## config.mk

```make
export PLATFORM = ihp-sg13g2
export DESIGN_NAME = alu_exec_unit_flat
export DESIGN_NICKNAME = d
export VERILOG_FILES = /design/src/rtl/alu_exec_pkg.sv /design/src/rtl/alu_exec_unit_if.sv /design/src/rtl/alu_iter_muldiv.sv /design/src/rtl/alu_exec_unit.sv /design/src/flat_wrapper.sv
export SDC_FILE = /design/constraint.sdc
export NUM_CORES = 1
export LEC_CHECK = 0
export BUFFER_PORTS_ARGS = -buffer_cell sg13g2_buf_2
export CAP_MARGIN = 40
export CELL_PAD_IN_SITES_DETAIL_PLACEMENT = 0
export CELL_PAD_IN_SITES_GLOBAL_PLACEMENT = 1
export CORE_ASPECT_RATIO = 0.75
export CORE_UTILIZATION = 45
export DETAILED_ROUTE_END_ITERATION = 12
export HOLD_SLACK_MARGIN = 0.06
export PLACE_DENSITY = 0.82
export RECOVER_POWER = 50
export SLEW_MARGIN = 10
export SYNTH_ARGS = -nofsm -noshare
export SYNTH_HDL_FRONTEND = slang
export SYNTH_SLANG_ARGS = --single-unit
export TNS_END_PERCENT = 30
```

## constraint.sdc

```tcl
create_clock -name clk -period 4.5 [get_ports clk]
set_clock_uncertainty 0.15 [all_clocks]
set_input_delay 1.35 -clock clk [delete_from_list [all_inputs] [get_ports clk]]
set_output_delay 1.35 -clock clk [all_outputs]
set_load 0.01 [all_outputs]
```

## src/rtl/alu_exec_pkg.sv

```systemverilog
// Shared definitions for the execute-stage ALU: operation bit positions,
// controller states and the one-hot legality check on the decoder enables.
package alu_exec_pkg;

    localparam int OP_ADD  = 0;
    localparam int OP_SUB  = 1;
    localparam int OP_MUL  = 2;
    localparam int OP_DIV  = 3;
    localparam int OP_MOD  = 4;
    localparam int OP_MAX  = 5;
    localparam int OP_MIN  = 6;
    localparam int OP_NOT  = 7;
    localparam int OP_NAND = 8;
    localparam int OP_XNOR = 9;
    localparam int OP_SHL  = 10;
    localparam int OP_SHRL = 11;
    localparam int OP_ROL  = 12;
    localparam int OP_ROR  = 13;
    localparam int OP_SLT  = 14;
    localparam int NUM_OPS = 15;

    // Operations that go through the iterative multiply/divide engine.
    localparam logic [NUM_OPS-1:0] MD_MASK =
        (NUM_OPS'(1) << OP_MUL) | (NUM_OPS'(1) << OP_DIV) | (NUM_OPS'(1) << OP_MOD);

    typedef enum logic [1:0] {
        IDLE = 2'd0,
        BUSY = 2'd1,
        DONE = 2'd2
    } state_t;

    function automatic logic is_onehot(input logic [NUM_OPS-1:0] v);
        return (v != '0) && ((v & (v - NUM_OPS'(1))) == '0);
    endfunction

endpackage

```

## src/rtl/alu_exec_unit_if.sv

```systemverilog
// Request/response bundle between operand fetch, the ALU and writeback.
// A transfer happens on a rising edge where valid & ready are both high;
// a valid source keeps its payload stable until that edge, and ready may depend on state only.
interface alu_exec_unit_if #(parameter int WIDTH = 16);
    import alu_exec_pkg::*;

    logic                 in_valid;
    logic                 in_ready;
    logic [NUM_OPS-1:0]   op_en;
    logic [WIDTH-1:0]     a;
    logic [WIDTH-1:0]     b;
    logic                 out_valid;
    logic                 out_ready;
    logic [WIDTH-1:0]     result;
    logic                 err;
    logic                 dbz;

    modport master (
        output in_valid, op_en, a, b, out_ready,
        input  in_ready, out_valid, result, err, dbz
    );

    modport slave (
        input  in_valid, op_en, a, b, out_ready,
        output in_ready, out_valid, result, err, dbz
    );

endinterface

```

## src/rtl/alu_iter_muldiv.sv

```systemverilog
// One-bit-per-cycle shift-add multiplier and restoring divider sharing a
// WIDTH-cycle counter; operands load on start, done marks the final iteration.
module alu_iter_muldiv #(
    parameter int WIDTH = 16
) (
    input  logic             clk,
    input  logic             rst,
    input  logic             start,
    input  logic [WIDTH-1:0] a,
    input  logic [WIDTH-1:0] b,
    output logic             done,
    output logic [WIDTH-1:0] product,
    output logic [WIDTH-1:0] quotient,
    output logic [WIDTH-1:0] remainder
);
    localparam int CW = $clog2(WIDTH);

    logic          busy;
    logic [CW-1:0] cnt;
    logic [WIDTH-1:0] mcand;
    logic [WIDTH-1:0] mplier;
    logic [WIDTH-1:0] divisor;
    logic [WIDTH:0]   shifted;
    logic [WIDTH:0]   trial;

    // Partial remainder stays below the divisor, so bit WIDTH of the trial
    // difference is a clean borrow flag; a zero divisor never borrows.
    assign shifted = {remainder, quotient[WIDTH-1]};
    assign trial   = shifted - {1'b0, divisor};
    assign done    = busy && (cnt == CW'(WIDTH - 1));

    always_ff @(posedge clk) begin
        if (rst) begin
            busy      <= 1'b0;
            cnt       <= '0;
            product   <= '0;
            mcand     <= '0;
            mplier    <= '0;
            divisor   <= '0;
            quotient  <= '0;
            remainder <= '0;
        end else if (start) begin
            busy      <= 1'b1;
            cnt       <= '0;
            product   <= '0;
            mcand     <= a;
            mplier    <= b;
            divisor   <= b;
            quotient  <= a;
            remainder <= '0;
        end else if (busy) begin
            if (mplier[0]) begin
                product <= product + mcand;
            end
            mcand  <= mcand << 1;
            mplier <= mplier >> 1;
            if (!trial[WIDTH]) begin
                remainder <= trial[WIDTH-1:0];
                quotient  <= {quotient[WIDTH-2:0], 1'b1};
            end else begin
                remainder <= shifted[WIDTH-1:0];
                quotient  <= {quotient[WIDTH-2:0], 1'b0};
            end
            cnt <= cnt + CW'(1);
            if (done) begin
                busy <= 1'b0;
            end
        end
    end

endmodule

```

## src/rtl/alu_exec_unit.sv

```systemverilog
// Execute-stage ALU: single-cycle ops resolve on accept, MUL/DIV/MOD run in
// the iterative engine; the result is held in DONE until writeback takes it.
module alu_exec_unit
    import alu_exec_pkg::*;
#(
    parameter int WIDTH = 16
) (
    input  logic                 clk,
    input  logic                 rst,
    alu_exec_unit_if.slave       bus,
    output state_t               dbg_state
);
    localparam int SHW = $clog2(WIDTH);

    state_t state_q, state_d;
    logic   accept, in_ready, legal, is_md;
    logic   md_start, md_done;
    logic   md_q, mul_q, div_q, err_q, dbz_q;
    logic [WIDTH-1:0]   result_q, simple_res, md_res;
    logic [WIDTH-1:0]   product, quotient, remainder;
    logic [2*WIDTH-1:0] rot_l, rot_r;
    logic [SHW-1:0]     shamt;
    logic               lt;

    assign legal    = is_onehot(bus.op_en);
    assign is_md    = |(bus.op_en & MD_MASK);
    assign md_start = accept && legal && is_md;
    assign shamt    = bus.b[SHW-1:0];
    assign lt       = $signed(bus.a) < $signed(bus.b);
    assign rot_l    = {bus.a, bus.a} << shamt;
    assign rot_r    = {bus.a, bus.a} >> shamt;

    always_comb begin
        simple_res = '0;
        case (1'b1)
            bus.op_en[OP_ADD]:  simple_res = bus.a + bus.b;
            bus.op_en[OP_SUB]:  simple_res = bus.a - bus.b;
            bus.op_en[OP_MAX]:  simple_res = lt ? bus.b : bus.a;
            bus.op_en[OP_MIN]:  simple_res = lt ? bus.a : bus.b;
            bus.op_en[OP_NOT]:  simple_res = ~bus.a;
            bus.op_en[OP_NAND]: simple_res = ~(bus.a & bus.b);
            bus.op_en[OP_XNOR]: simple_res = ~(bus.a ^ bus.b);
            bus.op_en[OP_SHL]:  simple_res = bus.a << shamt;
            bus.op_en[OP_SHRL]: simple_res = bus.a >> shamt;
            bus.op_en[OP_ROL]:  simple_res = rot_l[2*WIDTH-1:WIDTH];
            bus.op_en[OP_ROR]:  simple_res = rot_r[WIDTH-1:0];
            bus.op_en[OP_SLT]:  simple_res = {{(WIDTH-1){1'b0}}, lt};
            default:            simple_res = '0;
        endcase
    end

    always_comb begin
        state_d  = state_q;
        in_ready = 1'b0;
        accept   = 1'b0;
        case (state_q)
            IDLE: begin
                in_ready = !rst;
                if (bus.in_valid && !rst) begin
                    accept  = 1'b1;
                    state_d = (legal && is_md) ? BUSY : DONE;
                end
            end
            BUSY:    if (md_done) state_d = DONE;
            DONE:    if (bus.out_ready) state_d = IDLE;
            default: state_d = IDLE;
        endcase
    end

    always_ff @(posedge clk) begin
        if (rst) begin
            state_q  <= IDLE;
            result_q <= '0;
            err_q    <= 1'b0;
            dbz_q    <= 1'b0;
            md_q     <= 1'b0;
            mul_q    <= 1'b0;
            div_q    <= 1'b0;
        end else begin
            state_q <= state_d;
            if (accept) begin
                result_q <= legal ? simple_res : '0;
                err_q    <= !legal;
                dbz_q    <= legal && (bus.op_en[OP_DIV] || bus.op_en[OP_MOD]) && (bus.b == '0);
                md_q     <= legal && is_md;
                mul_q    <= bus.op_en[OP_MUL];
                div_q    <= bus.op_en[OP_DIV];
            end
        end
    end

    alu_iter_muldiv #(.WIDTH(WIDTH)) u_muldiv (
        .clk       (clk),
        .rst       (rst),
        .start     (md_start),
        .a         (bus.a),
        .b         (bus.b),
        .done      (md_done),
        .product   (product),
        .quotient  (quotient),
        .remainder (remainder)
    );

    // Iterative results stay in the engine registers, which are frozen once done.
    assign md_res        = mul_q ? product : (div_q ? quotient : remainder);
    assign bus.result    = md_q ? md_res : result_q;
    assign bus.in_ready  = in_ready;
    assign bus.out_valid = (state_q == DONE);
    assign bus.err       = err_q;
    assign bus.dbz       = dbz_q;
    assign dbg_state     = state_q;

endmodule

```

## src/flat_wrapper.sv

```systemverilog
// flat-port wrapper written by rule: the top's interface ports become plain ports
module alu_exec_unit_flat import alu_exec_pkg::*;
#(
    parameter int WIDTH = 16
)
  (clk, rst, dbg_state, bus_in_valid, bus_op_en, bus_a, bus_b, bus_out_ready, bus_in_ready, bus_out_valid, bus_result, bus_err, bus_dbz);
  alu_exec_unit_if #(.WIDTH(WIDTH)) bus_i ();
  input  logic clk;
  input  logic rst;
  output state_t dbg_state;
  input wire logic [$bits(bus_i.in_valid)-1:0] bus_in_valid;
  input wire logic [$bits(bus_i.op_en)-1:0] bus_op_en;
  input wire logic [$bits(bus_i.a)-1:0] bus_a;
  input wire logic [$bits(bus_i.b)-1:0] bus_b;
  input wire logic [$bits(bus_i.out_ready)-1:0] bus_out_ready;
  output wire logic [$bits(bus_i.in_ready)-1:0] bus_in_ready;
  output wire logic [$bits(bus_i.out_valid)-1:0] bus_out_valid;
  output wire logic [$bits(bus_i.result)-1:0] bus_result;
  output wire logic [$bits(bus_i.err)-1:0] bus_err;
  output wire logic [$bits(bus_i.dbz)-1:0] bus_dbz;
  assign bus_i.in_valid = bus_in_valid;
  assign bus_i.op_en = bus_op_en;
  assign bus_i.a = bus_a;
  assign bus_i.b = bus_b;
  assign bus_i.out_ready = bus_out_ready;
  assign bus_in_ready = bus_i.in_ready;
  assign bus_out_valid = bus_i.out_valid;
  assign bus_result = bus_i.result;
  assign bus_err = bus_i.err;
  assign bus_dbz = bus_i.dbz;
  alu_exec_unit #(.WIDTH(WIDTH)) u_core (.clk(clk), .rst(rst), .bus(bus_i), .dbg_state(dbg_state));
endmodule
```

# ---- Yosys cells after proc, flatten, opt, wreduce, memory -nomap -nowiden
# Index checks and enable logic that the tools add are counted.
dict set report classes {
  addsub 6
  order_cmp 1
  n_eq_ne 6
  shift 4
  n_mux 37
  bitwise_logic 6
  n_reduce_logical 20
}
# cell n
set op_table {}
lappend op_table {{two-way mux 16 bit} 24}
lappend op_table {{inverter 16 bit} 3}
lappend op_table {{adder 16 bit} 2}
lappend op_table {{left shift 32 x 4 -> 32 bit} 1}
lappend op_table {{right shift 32 x 4 -> 16 bit} 1}
lappend op_table {{subtractor 17 x 16 -> 17 bit} 1}
lappend op_table {{bitwise AND 16 bit} 1}
lappend op_table {{zero test 16 bit} 1}
lappend op_table {{less-than comparator 16 bit} 1}
lappend op_table {{left shift 16 x 4 -> 16 bit} 1}
lappend op_table {{right shift 16 x 4 -> 16 bit} 1}
lappend op_table {{subtractor 16 bit} 1}
lappend op_table {{XOR 16 bit} 1}
lappend op_table {{bitwise AND 15 bit} 1}
lappend op_table {{zero test 15 bit} 1}
lappend op_table {{nonzero test 15 bit} 1}
lappend op_table {{subtractor 15 x 1 -> 15 bit, second input constant} 1}
lappend op_table {{logical AND 1 bit} 8}
lappend op_table {{two-way mux 1 bit} 8}
lappend op_table {{two-way mux 2 bit} 4}
lappend op_table {{case mux 2 bit (3 select lines)} 1}
lappend op_table {{adder 4 x 1 -> 4 bit, second input constant} 1}
lappend op_table {{equality test 4 bit, second input constant} 1}
lappend op_table {{inequality test 2 x 1 -> 1 bit, second input constant} 2}
lappend op_table {{other kinds (11)} 12}
dict set report totals {
  register_bits 124
  input_bits 51
  wordCells 95
}

# ---- Depth between registers and ports, before layout
# Gate-level depths: netlist of run 1.
dict set report depth {
  depth_word 14
  ltp_mapped 18
  depth_no_buf 11
}

# ---- Cells and area by module
# A second synthesis of run 1 with hierarchy kept.
dict set report unflattened {
  cells_unflattened 1856
  hier_area_um2 24137.5
}
# module instances cells_per_inst area_each_um2 seq_area_each_um2
set modules_own_cells {}
lappend modules_own_cells {alu_exec_unit 1 1057 12489.2 1126.7}
lappend modules_own_cells {alu_iter_muldiv 1 799 11648.3 4947.9}

# ---- Least setup slack after synthesis of run 1
# OpenSTA, ideal clock, no wires.
dict set report synth_path {
  path_type {input-to-reg}
  startpoint {input port bus_b[1]}
  endpoint {register u_core.result_q[14]}
  setup_time_ps 128
  arrival_ps 3022
  required_ps 4222
  slack_ps 1200
  stages 16
  cell_sequence {buf_8 nand2b_2 a221oi_1 o21ai_1 a21o_2 buf_8 o21ai_1 buf_4 o21ai_1 nand3b_1 buf_8 buf_16 mux2_1 a221oi_1 a21oi_1 o21ai_1}
}
dict set report synth_via {
  elab_chain_cells 13
  word_cells_on_any_way 21
}
# element line
set synth_lines {}
lappend synth_lines {{from (decl)} flat_wrapper.sv:14} ;# input wire logic [$bits(bus_i.b)-1:0] bus_b;
lappend synth_lines {{right shift 32 x 4 -> 16 bit} alu_exec_unit.sv:31} ;# assign rot_r = {bus.a, bus.a} >> shamt;
lappend synth_lines {{two-way mux 16 bit (10 in a row)} alu_exec_unit.sv:35} ;# case (1'b1)
lappend synth_lines {{two-way mux 16 bit *} alu_exec_unit.sv:35}
lappend synth_lines {{two-way mux 16 bit *} alu_exec_unit.sv:82} ;# result_q <= legal ? simple_res : '0;
lappend synth_lines {{to (signal assigned)} alu_exec_unit.sv:82}
lappend synth_lines {{to (decl)} alu_exec_unit.sv:19} ;# logic [WIDTH-1:0] result_q, simple_res, md_res;
# Every way passes the cells marked *; elsewhere a longest branch is shown, timed or not.
# A chain may end at the register's enable or synchronous reset.

# ---- Worst setup path in the final report of run 1
dict set report layout_path {
  startpoint {input port bus_b[0]}
  endpoint {register u_core.result_q[9]}
}
# Same word-level chain as after synthesis.

==> impl_metrics.ini, run 1 <==
[finish]
utilization_pct = 49.3
final_cells = 2068
areaGrowthSynthToFinish_pct = 8.59
stdcell_area_um2 = 26500
layout.nets = 2117
drive_above_1_share_pct = 5.22
insertedDiodeCount = 0
fillers = 3261

[critical_path]
cp-end-kind = flop
arrival_ns = 3.73
critical_path_class = in2reg
required_ns = 4.59
critical_path_peak_fanout = 8
start_kind = input pin
reg2reg_depth = 12

[global_route]
grt_first_pass_wirelength_mm = 98.5
globalRouteOverflowTotal = 0
track_usage_pct = 11.7
first_global_vias = 13900
antenna_found_initial = 0
grt_max_degree = 17

[timing]
max_freq_mhz = 275
final.min_clock_period_ns = 3.64
whs_ns = 0.145
rsz0062_at_grt = false
timing.final.crit_share_pct = 80.9
relSlewSlack_pct = 79.3
tns_ns = 0
worst_slack_ns = 0.861
worstMarginPinSlew_ns = 0.518
hold_violations = 0
setup_viol = 0
drv_fanout = 1
drv_slew = 0

[drt]
via_count = 13900
vias_per_cell = 6.74
antenna_left = 0
finalWirelength_mm = 65.0
drc = 0
wl_per_cell_um = 31.4
drtIter0Drc = 1043
drt_first_pass_iters = 5

[placement]
io_buffers = 72
post-dp-hpwl_mm = 53.0
dpl.cell_count = 2015
place_area_um2 = 25100
pre_cts_ws_ns = 0.603
gp_congestion = 0.578

[floorplan]
io-pin-count = 73
start_util_pct = 45.4
die_h_um = 237
fp.dieArea_um2 = 72000
rows = 53
core_area_um2 = 53900
num_tap_cells = 0
die_w_um = 304

[power]
leakage_nw = 1820
internal-power_mw = 2.76
seqPwrFrac_pct = 42.2
p_per_area_nw_per_um2 = 134
power_switching_uw = 790
power_mw = 3.55
sw_frac_of_total_pct = 22.2
peakVddDrop_mv = 5.75
p_comb_share_pct = 15.4
power_frac_clock_pct = 42.4

[synth]
syn-cell-area_um2 = 24400
synth_ff_type = dfrbpq_1
ys_seq_elements = 124
synth_cells = 1892
yosysSeqAreaShare_pct = 24.9
yosys_warnings = 1
synth_cell_types = 38
syn_avg_cell_area_um2 = 12.9

[run_status]
outcome = complete, but fails checks
violations = fanout limit

[clocking]
max-clock-path-buffers = 3
clk_pin_slew_ns = 0.03
cts_tree = done
clk_latency_ns = 0.37
htreeDepth = 5
cts_resized = 0
cts.sink_count = 124
cts-root-buf = buf_8
numCtsBuffers = 49
cts_setup_buffers = 0
ctsHoldBuffers = 0

[hold_path]
hold_depth = 2
hold_class = reg2reg

[flow_run]
maxCapViolCount = 0
cell usage in the layout (no fill, tap or decap):
master and instances:
xor2_1 24, a21oi_1 188, a21oi_2 2, buf_2 48, buf_16 16, nor3_1 38
inv_1 56, a22oi_1 43, buf_8 33, or4_1 2, a221oi_1 55, and2_1 31
inv_2 2, a21o_2 1, a21o_1 27, nand2_1 173, dfrbpq_1 124, nor4_1 12
o21ai_1 226, nor2b_2 2, tiehi 124, buf_1 222, mux4_1 39, and4_1 3
nand4_1 24, nor4_2 1, nor2b_1 48, or3_1 9, and3_1 15, nand2b_1 91
nand2b_2 1, xnor2_1 60, nor2_1 165, nand3b_1 10, nand3_1 31, mux2_1 97
buf_4 2, or2_1 23
path summary, 6_finish.rpt:
check / startpoint / slack, ns / to
setup / recovery: bus_b[0] / 0.86 / u_core.result_q[9]$_SDFFE_PP0P_
hold / removal: u_core.result_q[14]$_SDFFE_PP0P_ / 0.15 / u_core.result_q[14]$_SDFFE_PP0P_
setup reg to reg: u_core.u_muldiv.quotient[15]$_SDFFE_PP0P_ / 1.96 / u_core.u_muldiv.remainder[4]$_SDFFE_PP0P_
hold reg to reg: u_core.result_q[14]$_SDFFE_PP0P_ / 0.15 / u_core.result_q[14]$_SDFFE_PP0P_
critical path: stages:
cell and delay [ns]:
buf_1 0.07, buf_1 0.23, buf_1 0.35, mux4_1 0.37
mux4_1 0.22, a22oi_1 0.09, nor2_1 0.05, nor4_1 0.30
or3_1 0.17, nand3_1 0.15, mux2_1 0.16, or2_1 0.10
nand3_1 0.05, o21ai_1 0.06
registers in the layout (all words and copies together), names as in the netlist:
register / count
u_core.mul_q: 1
u_core.bus.err: 1
u_core.div_q: 1
u_core.u_muldiv.mcand: 16
u_core.u_muldiv.divisor: 16
u_core.u_muldiv.product: 16
u_core.dbg_state: 2
u_core.u_muldiv.quotient: 16
u_core.bus.dbz: 1
u_core.u_muldiv.cnt: 4
u_core.u_muldiv.busy: 1
u_core.u_muldiv.mplier: 16
u_core.md_q: 1
u_core.u_muldiv.remainder: 16
u_core.result_q: 16
Yosys cell counts, types with 12 or more instances:
library cell    n  share of area [%]
nor4_1         12               0.53
a21o_1         27                1.4
nand2_1       173                5.1
nand2b_1       91                3.4
or2_1          23               0.85
xnor2_1        60                3.6
o21ai_1       226                8.4
and3_1         15               0.78
xor2_1         24                1.4
buf_1         190                5.6
nor3_1         38                1.4
a22oi_1        43                1.9
a21oi_1       188                7.0
inv_1          52                1.2
nand3_1        31                1.2
dfrbpq_1      124                 25
buf_4          18                1.1
nand4_1        24                1.1
nor2_1        165                4.9
a221oi_1       55                3.3
nor2b_1        48                1.8
and2_1         31                1.2
mux2_1         97                7.2
buf_2          55                2.0
mux4_1         39                6.1
per-layer routing:
| layer | track usage (%) | wire length (um) |
|---|---|---|
| Metal3 | 21.9 | 33900 |
| Metal4 | 0.352 | 3280 |
| Metal2 | 24.8 | 27400 |
| Metal5 | 0.166 | 431 |
cell type report:
type | count | area (um2) | share of cell area, %
Multi-Input combinational cell | 1441 | 15700 | 59.0
Sequential cell | 124 | 6070 | 22.9
Timing Repair Buffer | 272 | 2080 | 7.82
Clock buffer | 49 | 1500 | 5.67
Tie cell | 124 | 900 | 3.39
Inverter | 54 | 298 | 1.12
Clock inverter | 4 | 21.8 | 0.0821
power groups by stage:
stage | Clock [mW] | Combinational [mW] | Sequential (mW)
after floorplan | 0 | 0.409 | 1.51
after global placement | 0 | 0.521 | 1.51
after detailed placement | 0 | 0.526 | 1.51
after CTS | 1.51 | 0.528 | 1.50
after global routing | 1.57 | 0.586 | 1.50
final | 1.51 | 0.546 | 1.50
cells by family (layout without fill, tap and decap cells):
| group | after synthesis | after routing | share of synthesized area (%) |
|---|---|---|---|
| and+or+nand+nor | 679 | 679 | 23.7 |
| xor gates and xnor gates | 84 | 84 | 4.99 |
| AOI/OAI and AO/OA | 542 | 542 | 22.1 |
| buffers and inverters | 326 | 379 | 11.0 |
| other | 1 | 124 | 0.0297 |
| muxes | 136 | 136 | 13.3 |
| DFF | 124 | 124 | 24.9 |
No activity file was read; power rests on OpenSTA's default activity.
==> run 2: changes to the inputs <==
==> constraint.sdc (replaced) <==
create_clock -name clk -period 3.5 [get_ports clk]
set_clock_uncertainty 0.15 [all_clocks]
set_input_delay 1.05 -clock clk [delete_from_list [all_inputs] [get_ports clk]]
set_output_delay 1.05 -clock clk [all_outputs]
set_load 0.01 [all_outputs]
==> run 2 against run 1 <==
  * The flow still finishes with violations (fanout limit)
  * Register-to-register slack lost 0.94 ns
  * Clock power grew 28%
  * Global-route usage grew 0.060 points
  * Hold slack gained 0.0089 ns
  * Die area is the same
  * Utilization grew 0.43 points
  * Sequential power grew 29%
  * Sequential share of layout area shrank 0.20 points
  * Power grew 29%
  * Final cell count grew 1.4%
  * Critical endpoint unchanged
  * Largest power group is now registers
==> impl_metrics.ini, run 2 (synthesis results as in run 1) <==
[drt]
vias_per_cell = 6.65
drc = 0
wl_per_cell_um = 31.1
drtIter0Drc = 1145
drt_first_pass_iters = 5
via_count = 13900
finalWirelength_mm = 65.2
antenna_left = 0

[run_status]
violations = fanout limit
outcome = complete, but fails checks

[critical_path]
startpoint = bus_b[1]
path_common_cell = buf_1
arrival_ns = 3.41
cp-end-kind = flop
critical_path_peak_fanout = 8
crit_chain = buf_1 -> buf_1 -> buf_1 -> buf_1 -> mux4_1 -> mux4_1 -> a22oi_1 -> nor2_1 -> nor4_1 -> buf_1 -> or3_1 -> nand3_1 -> mux2_1 -> or2_1 -> nand3_1 -> o21ai_1
start_kind = input pin
required_ns = 3.60
cpPeakStageDelay_ns = 0.26
crit_slowest_cell = buf_1
critical_path_class = in2reg
reg2reg_from = u_core.u_muldiv.quotient[15]$_SDFFE_PP0P_

[timing]
relSlewSlack_pct = 81.0
worst_slack_ns = 0.190
tns_ns = 0
max_freq_mhz = 302
whs_ns = 0.154
timing.final.crit_share_pct = 94.6
drv_fanout = 1
final.min_clock_period_ns = 3.31
setup_viol = 0
hold_violations = 0
drv_slew = 0
rsz0062_at_grt = false
worstMarginPinSlew_ns = 0.477

[global_route]
track_usage_pct = 11.8
globalRouteOverflowTotal = 0
antenna_found_initial = 0
first_global_vias = 14100
grt_max_degree = 17
grt_first_pass_wirelength_mm = 98.8

[hold_path]
hp-start = u_core.u_muldiv.divisor[3]$_SDFFE_PP0P_
hold_class = reg2reg

[flow_run]
maxCapViolCount = 0

[finish]
mostFrequentLayoutCells = buf_1 (244), o21ai_1 (226), a21oi_1 (188)
multi_input_area_um2 = 15700
drive_above_1_share_pct = 5.48
utilization_pct = 49.7
fillers = 3295
final_common_cell = buf_1
insertedDiodeCount = 0
layout.nets = 2146
regArea_um2 = 6070
areaGrowthSynthToFinish_pct = 9.54

[placement]
gp_congestion = 0.564
io_buffers = 72
post-dp-hpwl_mm = 53.1
pre_cts_ws_ns = -0.0128

[floorplan]
start_util_pct = 45.4
fp.dieArea_um2 = 72000
rows = 53
io-pin-count = 73
die_h_um = 237
die_w_um = 304
num_tap_cells = 0
core_area_um2 = 53900

[power]
peakVddDrop_mv = 7.72
power_mw = 4.57
leakage_nw = 1800
p_per_area_nw_per_um2 = 171

[clocking]
numCtsBuffers = 49
htreeDepth = 5
max-clock-path-buffers = 3
cts_tree = done
cts.sink_count = 124
clk_pin_slew_ns = 0.03
ctsHoldBuffers = 0
cts-root-buf = buf_8
clk_latency_ns = 0.38
cts_setup_buffers = 0
cts_resized = 0
-- run 2: cell count changes in the layout (fill, tap and decap cells not counted) --
cell and delta:
buf_8 +1, buf_4 -1, buf_1 +22, buf_2 +7
-- run 2: through the flow --
| stage | cells | area [um2] |
|---|---|---|
| 2_1_floorplan | 2015 | 25300 |
| 3_3_place_gp | 2044 | 25300 |
| 3_5_place_dp | 2044 | 25300 |
| 4_1_cts | 2097 | 26800 |
| 5_1_grt | 2097 | 26800 |
| 6_report | 2097 | 26800 |
-- run 2: routing by layer --
layer | vias to the layer above | routed length, um | track usage, %
Metal1 | 6952 | - | -
Metal2 | 6514 | 28700 | 24.9
Metal3 | 467 | 33800 | 22.3
Metal4 | 8 | 2590 | 0.140
Metal5 | - | 115 | 0
-- run 2: report_power, final --
part	internal, mW	switching, mW	total, mW
combinational	0.275	0.436	0.712
clock	1.36	0.573	1.93
sequential	1.92	0.00362	1.93
total	3.56	1.01	4.57
-- run 2: path summary, 6_finish.rpt --
kind                                                    end  slack, ns  cells after the start
setup / recovery            u_core.result_q[9]$_SDFFE_PP0P_       0.19                     16
hold / removal      u_core.u_muldiv.divisor[3]$_SDFFE_PP0P_       0.15                      2
setup reg to reg  u_core.u_muldiv.remainder[0]$_SDFFE_PP0P_       1.02                     12
hold reg to reg     u_core.u_muldiv.divisor[3]$_SDFFE_PP0P_       0.15                      2
-- run 2: critical path, delay by kind of cell --
family	cells	cell delay, ns
mux	3	0.58
buf+inv	5	0.95
compound gates	2	0.16
simple gates	6	0.67
-- run 2: area by class of cell --
cell class / instances / share of cell area (%)
Clock inverter: 4 / 0.0813
Timing Repair Buffer: 301 / 8.62
Tie cell: 124 / 3.36
Inverter: 54 / 1.11
Multi-Input combinational cell: 1441 / 58.5
Clock buffer: 49 / 5.62
Sequential cell: 124 / 22.7
==> run 3: changes to the inputs <==
--- a/config.mk
+++ b/config.mk
@@ -14,7 +14,6 @@
 export DETAILED_ROUTE_END_ITERATION = 12
 export HOLD_SLACK_MARGIN = 0.06
 export PLACE_DENSITY = 0.82
-export RECOVER_POWER = 50
 export SLEW_MARGIN = 10
 export SYNTH_ARGS = -nofsm -noshare
 export SYNTH_HDL_FRONTEND = slang
==> constraint.sdc (replaced) <==
create_clock -name clk -period 3.5 [get_ports clk]
set_clock_uncertainty 0.15 [all_clocks]
set_input_delay 0.35 -clock clk [delete_from_list [all_inputs] [get_ports clk]]
set_output_delay 0.35 -clock clk [all_outputs]
set_load 0.01 [all_outputs]
==> run 3 against run 2 <==
  * The flow still finishes with violations (fanout limit)
  * Utilization fell by 0.28 points
  * Fmax rose by 28%
  * Final cell count fell by 1.3%
  * Register-to-register slack barely moved
  * Global-route usage barely moved
  * Critical path type unchanged
  * Critical endpoint unchanged
  * Largest cell class unchanged
  * Largest power group is now the clock network
==> impl_metrics.ini, run 3 (synthesis results as in run 1) <==
[power]
peakVddDrop_mv = 4.36
p_per_area_nw_per_um2 = 172
leakage_nw = 1810
power_mw = 4.57

[timing]
worstMarginPinSlew_ns = 0.503
rsz0062_at_grt = false
final.min_clock_period_ns = 2.58
setup_viol = 0
drv_fanout = 1
drv_slew = 0
tns_ns = 0
relSlewSlack_pct = 79.9
timing.final.crit_share_pct = 73.7
hold_violations = 0
max_freq_mhz = 388

[clocking]
cts_resized = 0
ctsHoldBuffers = 2
cts_tree = done
cts-root-buf = buf_8
clk_latency_ns = 0.37
max-clock-path-buffers = 3
numCtsBuffers = 49
cts.sink_count = 124
htreeDepth = 5
cts_setup_buffers = 0
clk_pin_slew_ns = 0.02

[critical_path]
reg2reg_depth = 12
cp.depth = 15
required_ns = 3.60
crit_chain = buf_2 -> buf_1 -> buf_1 -> buf_1 -> mux4_1 -> mux4_1 -> a22oi_1 -> nor2_1 -> nor4_1 -> or3_1 -> nand3_1 -> mux2_1 -> or2_1 -> nand3_1 -> o21ai_1
r2r_end = u_core.u_muldiv.remainder[0]$_SDFFE_PP0P_
critical_path_peak_fanout = 8
start_kind = input pin
crit_slowest_cell = nor4_1
cp-end-kind = flop
critical_path.top_delay_family = buffers and inverters
critical_path_class = in2reg
r2r_setup_slack_ns = 1.01
reg2reg_from = u_core.u_muldiv.quotient[15]$_SDFFE_PP0P_
startpoint = bus_b[0]
path_common_cell = buf_1
worstSetupEndpoint = u_core.result_q[9]$_SDFFE_PP0P_
cpPeakStageDelay_ns = 0.29
arrival_ns = 2.68
path_buf_inv = 4

[drt]
vias_per_cell = 6.80
drtIter0Drc = 936
wl_per_cell_um = 31.6
drc = 0
via_count = 14100
drt_first_pass_iters = 5
antenna_left = 0
finalWirelength_mm = 65.4

[placement]
post-dp-hpwl_mm = 53.1
io_buffers = 72
place_area_um2 = 25100
gp_congestion = 0.580
dpl.cell_count = 2014

[finish]
fillers = 3280
areaGrowthSynthToFinish_pct = 8.93
stdcell_area_um2 = 26600
final_common_cell = o21ai_1
drive_above_1_share_pct = 6.77
mostFrequentLayoutCells = o21ai_1 (226), buf_1 (189), a21oi_1 (188)
layout.nets = 2118
final_cells = 2069
insertedDiodeCount = 0

[hold_path]
hold_class = in2reg

[floorplan]
core_area_um2 = 53900
die_h_um = 237
io-pin-count = 73
start_util_pct = 45.4
die_w_um = 304
rows = 53
fp.dieArea_um2 = 72000
num_tap_cells = 0

[run_status]
outcome = complete, but fails checks
violations = fanout limit

[global_route]
track_usage_pct = 11.9
grt_max_degree = 17
first_global_vias = 14000
globalRouteOverflowTotal = 0
antenna_found_initial = 0
grt_first_pass_wirelength_mm = 99.6

[flow_run]
maxCapViolCount = 0
## run 3: cell count changes in the layout (fill, tap and decap cells not counted)
| cell | before | now |
|---|---|---|
| dlygate4sd3_1 | 0 | 2 |
| buf_4 | 1 | 2 |
| buf_1 | 244 | 189 |
| buf_2 | 55 | 80 |
| buf_8 | 34 | 33 |
## run 3: final cells by class
cell class | instances | area, um2 | area share [%]
Tie cell | 124 | 900 | 3.38
Inverter | 54 | 298 | 1.12
Multi-Input combinational cell | 1441 | 15700 | 58.8
Clock inverter | 4 | 21.8 | 0.0818
Timing Repair Buffer | 273 | 2160 | 8.11
Clock buffer | 49 | 1500 | 5.65
Sequential cell | 124 | 6070 | 22.8
## run 3: worst min-delay path by stage
| stage | slack (ns) | cells after the start | endpoint | start |
|---|---|---|---|---|
| 5_1_grt | 0.10 | 3 | u_core.mul_q$_SDFFE_PP0P_ | bus_op_en[2] |
| 4_1_cts | 0.08 | 3 | u_core.u_muldiv.mplier[14]$_SDFFE_PP0P_ | bus_b[14] |
| 3_5_place_dp | 0.14 | 2 | u_core.u_muldiv.divisor[3]$_SDFFE_PP0P_ | u_core.u_muldiv.divisor[3]$_SDFFE_PP0P_ |
| 2_1_floorplan | 0.11 | 2 | u_core.result_q[14]$_SDFFE_PP0P_ | u_core.result_q[14]$_SDFFE_PP0P_ |
| 3_3_place_gp | 0.13 | 2 | u_core.result_q[14]$_SDFFE_PP0P_ | u_core.result_q[14]$_SDFFE_PP0P_ |
| 6_report | 0.11 | 3 | u_core.u_muldiv.mplier[14]$_SDFFE_PP0P_ | bus_b[14] |
## run 3: through the flow
step           hold WS, ns  worst slack, ns  utilization [%]
6_report             0.110            0.920             49.4
2_1_floorplan        0.112             1.20                -
5_1_grt              0.101            0.800             49.4
3_3_place_gp         0.130            0.652             46.5
3_5_place_dp         0.141            0.593             46.5
4_1_cts             0.0807            0.983             49.4
## run 3: report_power, final
| group | internal, mW | switching (mW) | total (mW) |
|---|---|---|---|
| clock | 1.36 | 0.583 | 1.94 |
| sequential | 1.92 | 0.00282 | 1.93 |
| combinational | 0.269 | 0.437 | 0.706 |
## run 3: metal layers
metal	up-vias	global-route usage, %	wire length [um]
Metal1	6879	-	-
Metal2	6631	25.5	28400
Metal3	532	22.1	34100
Metal4	33	0.134	2740
Metal5	-	0	221
## run 3: tightest hold or removal path: stages
cell and delay, ns:
buf_2 0.11, nand2_1 0.07, a21oi_1 0.06
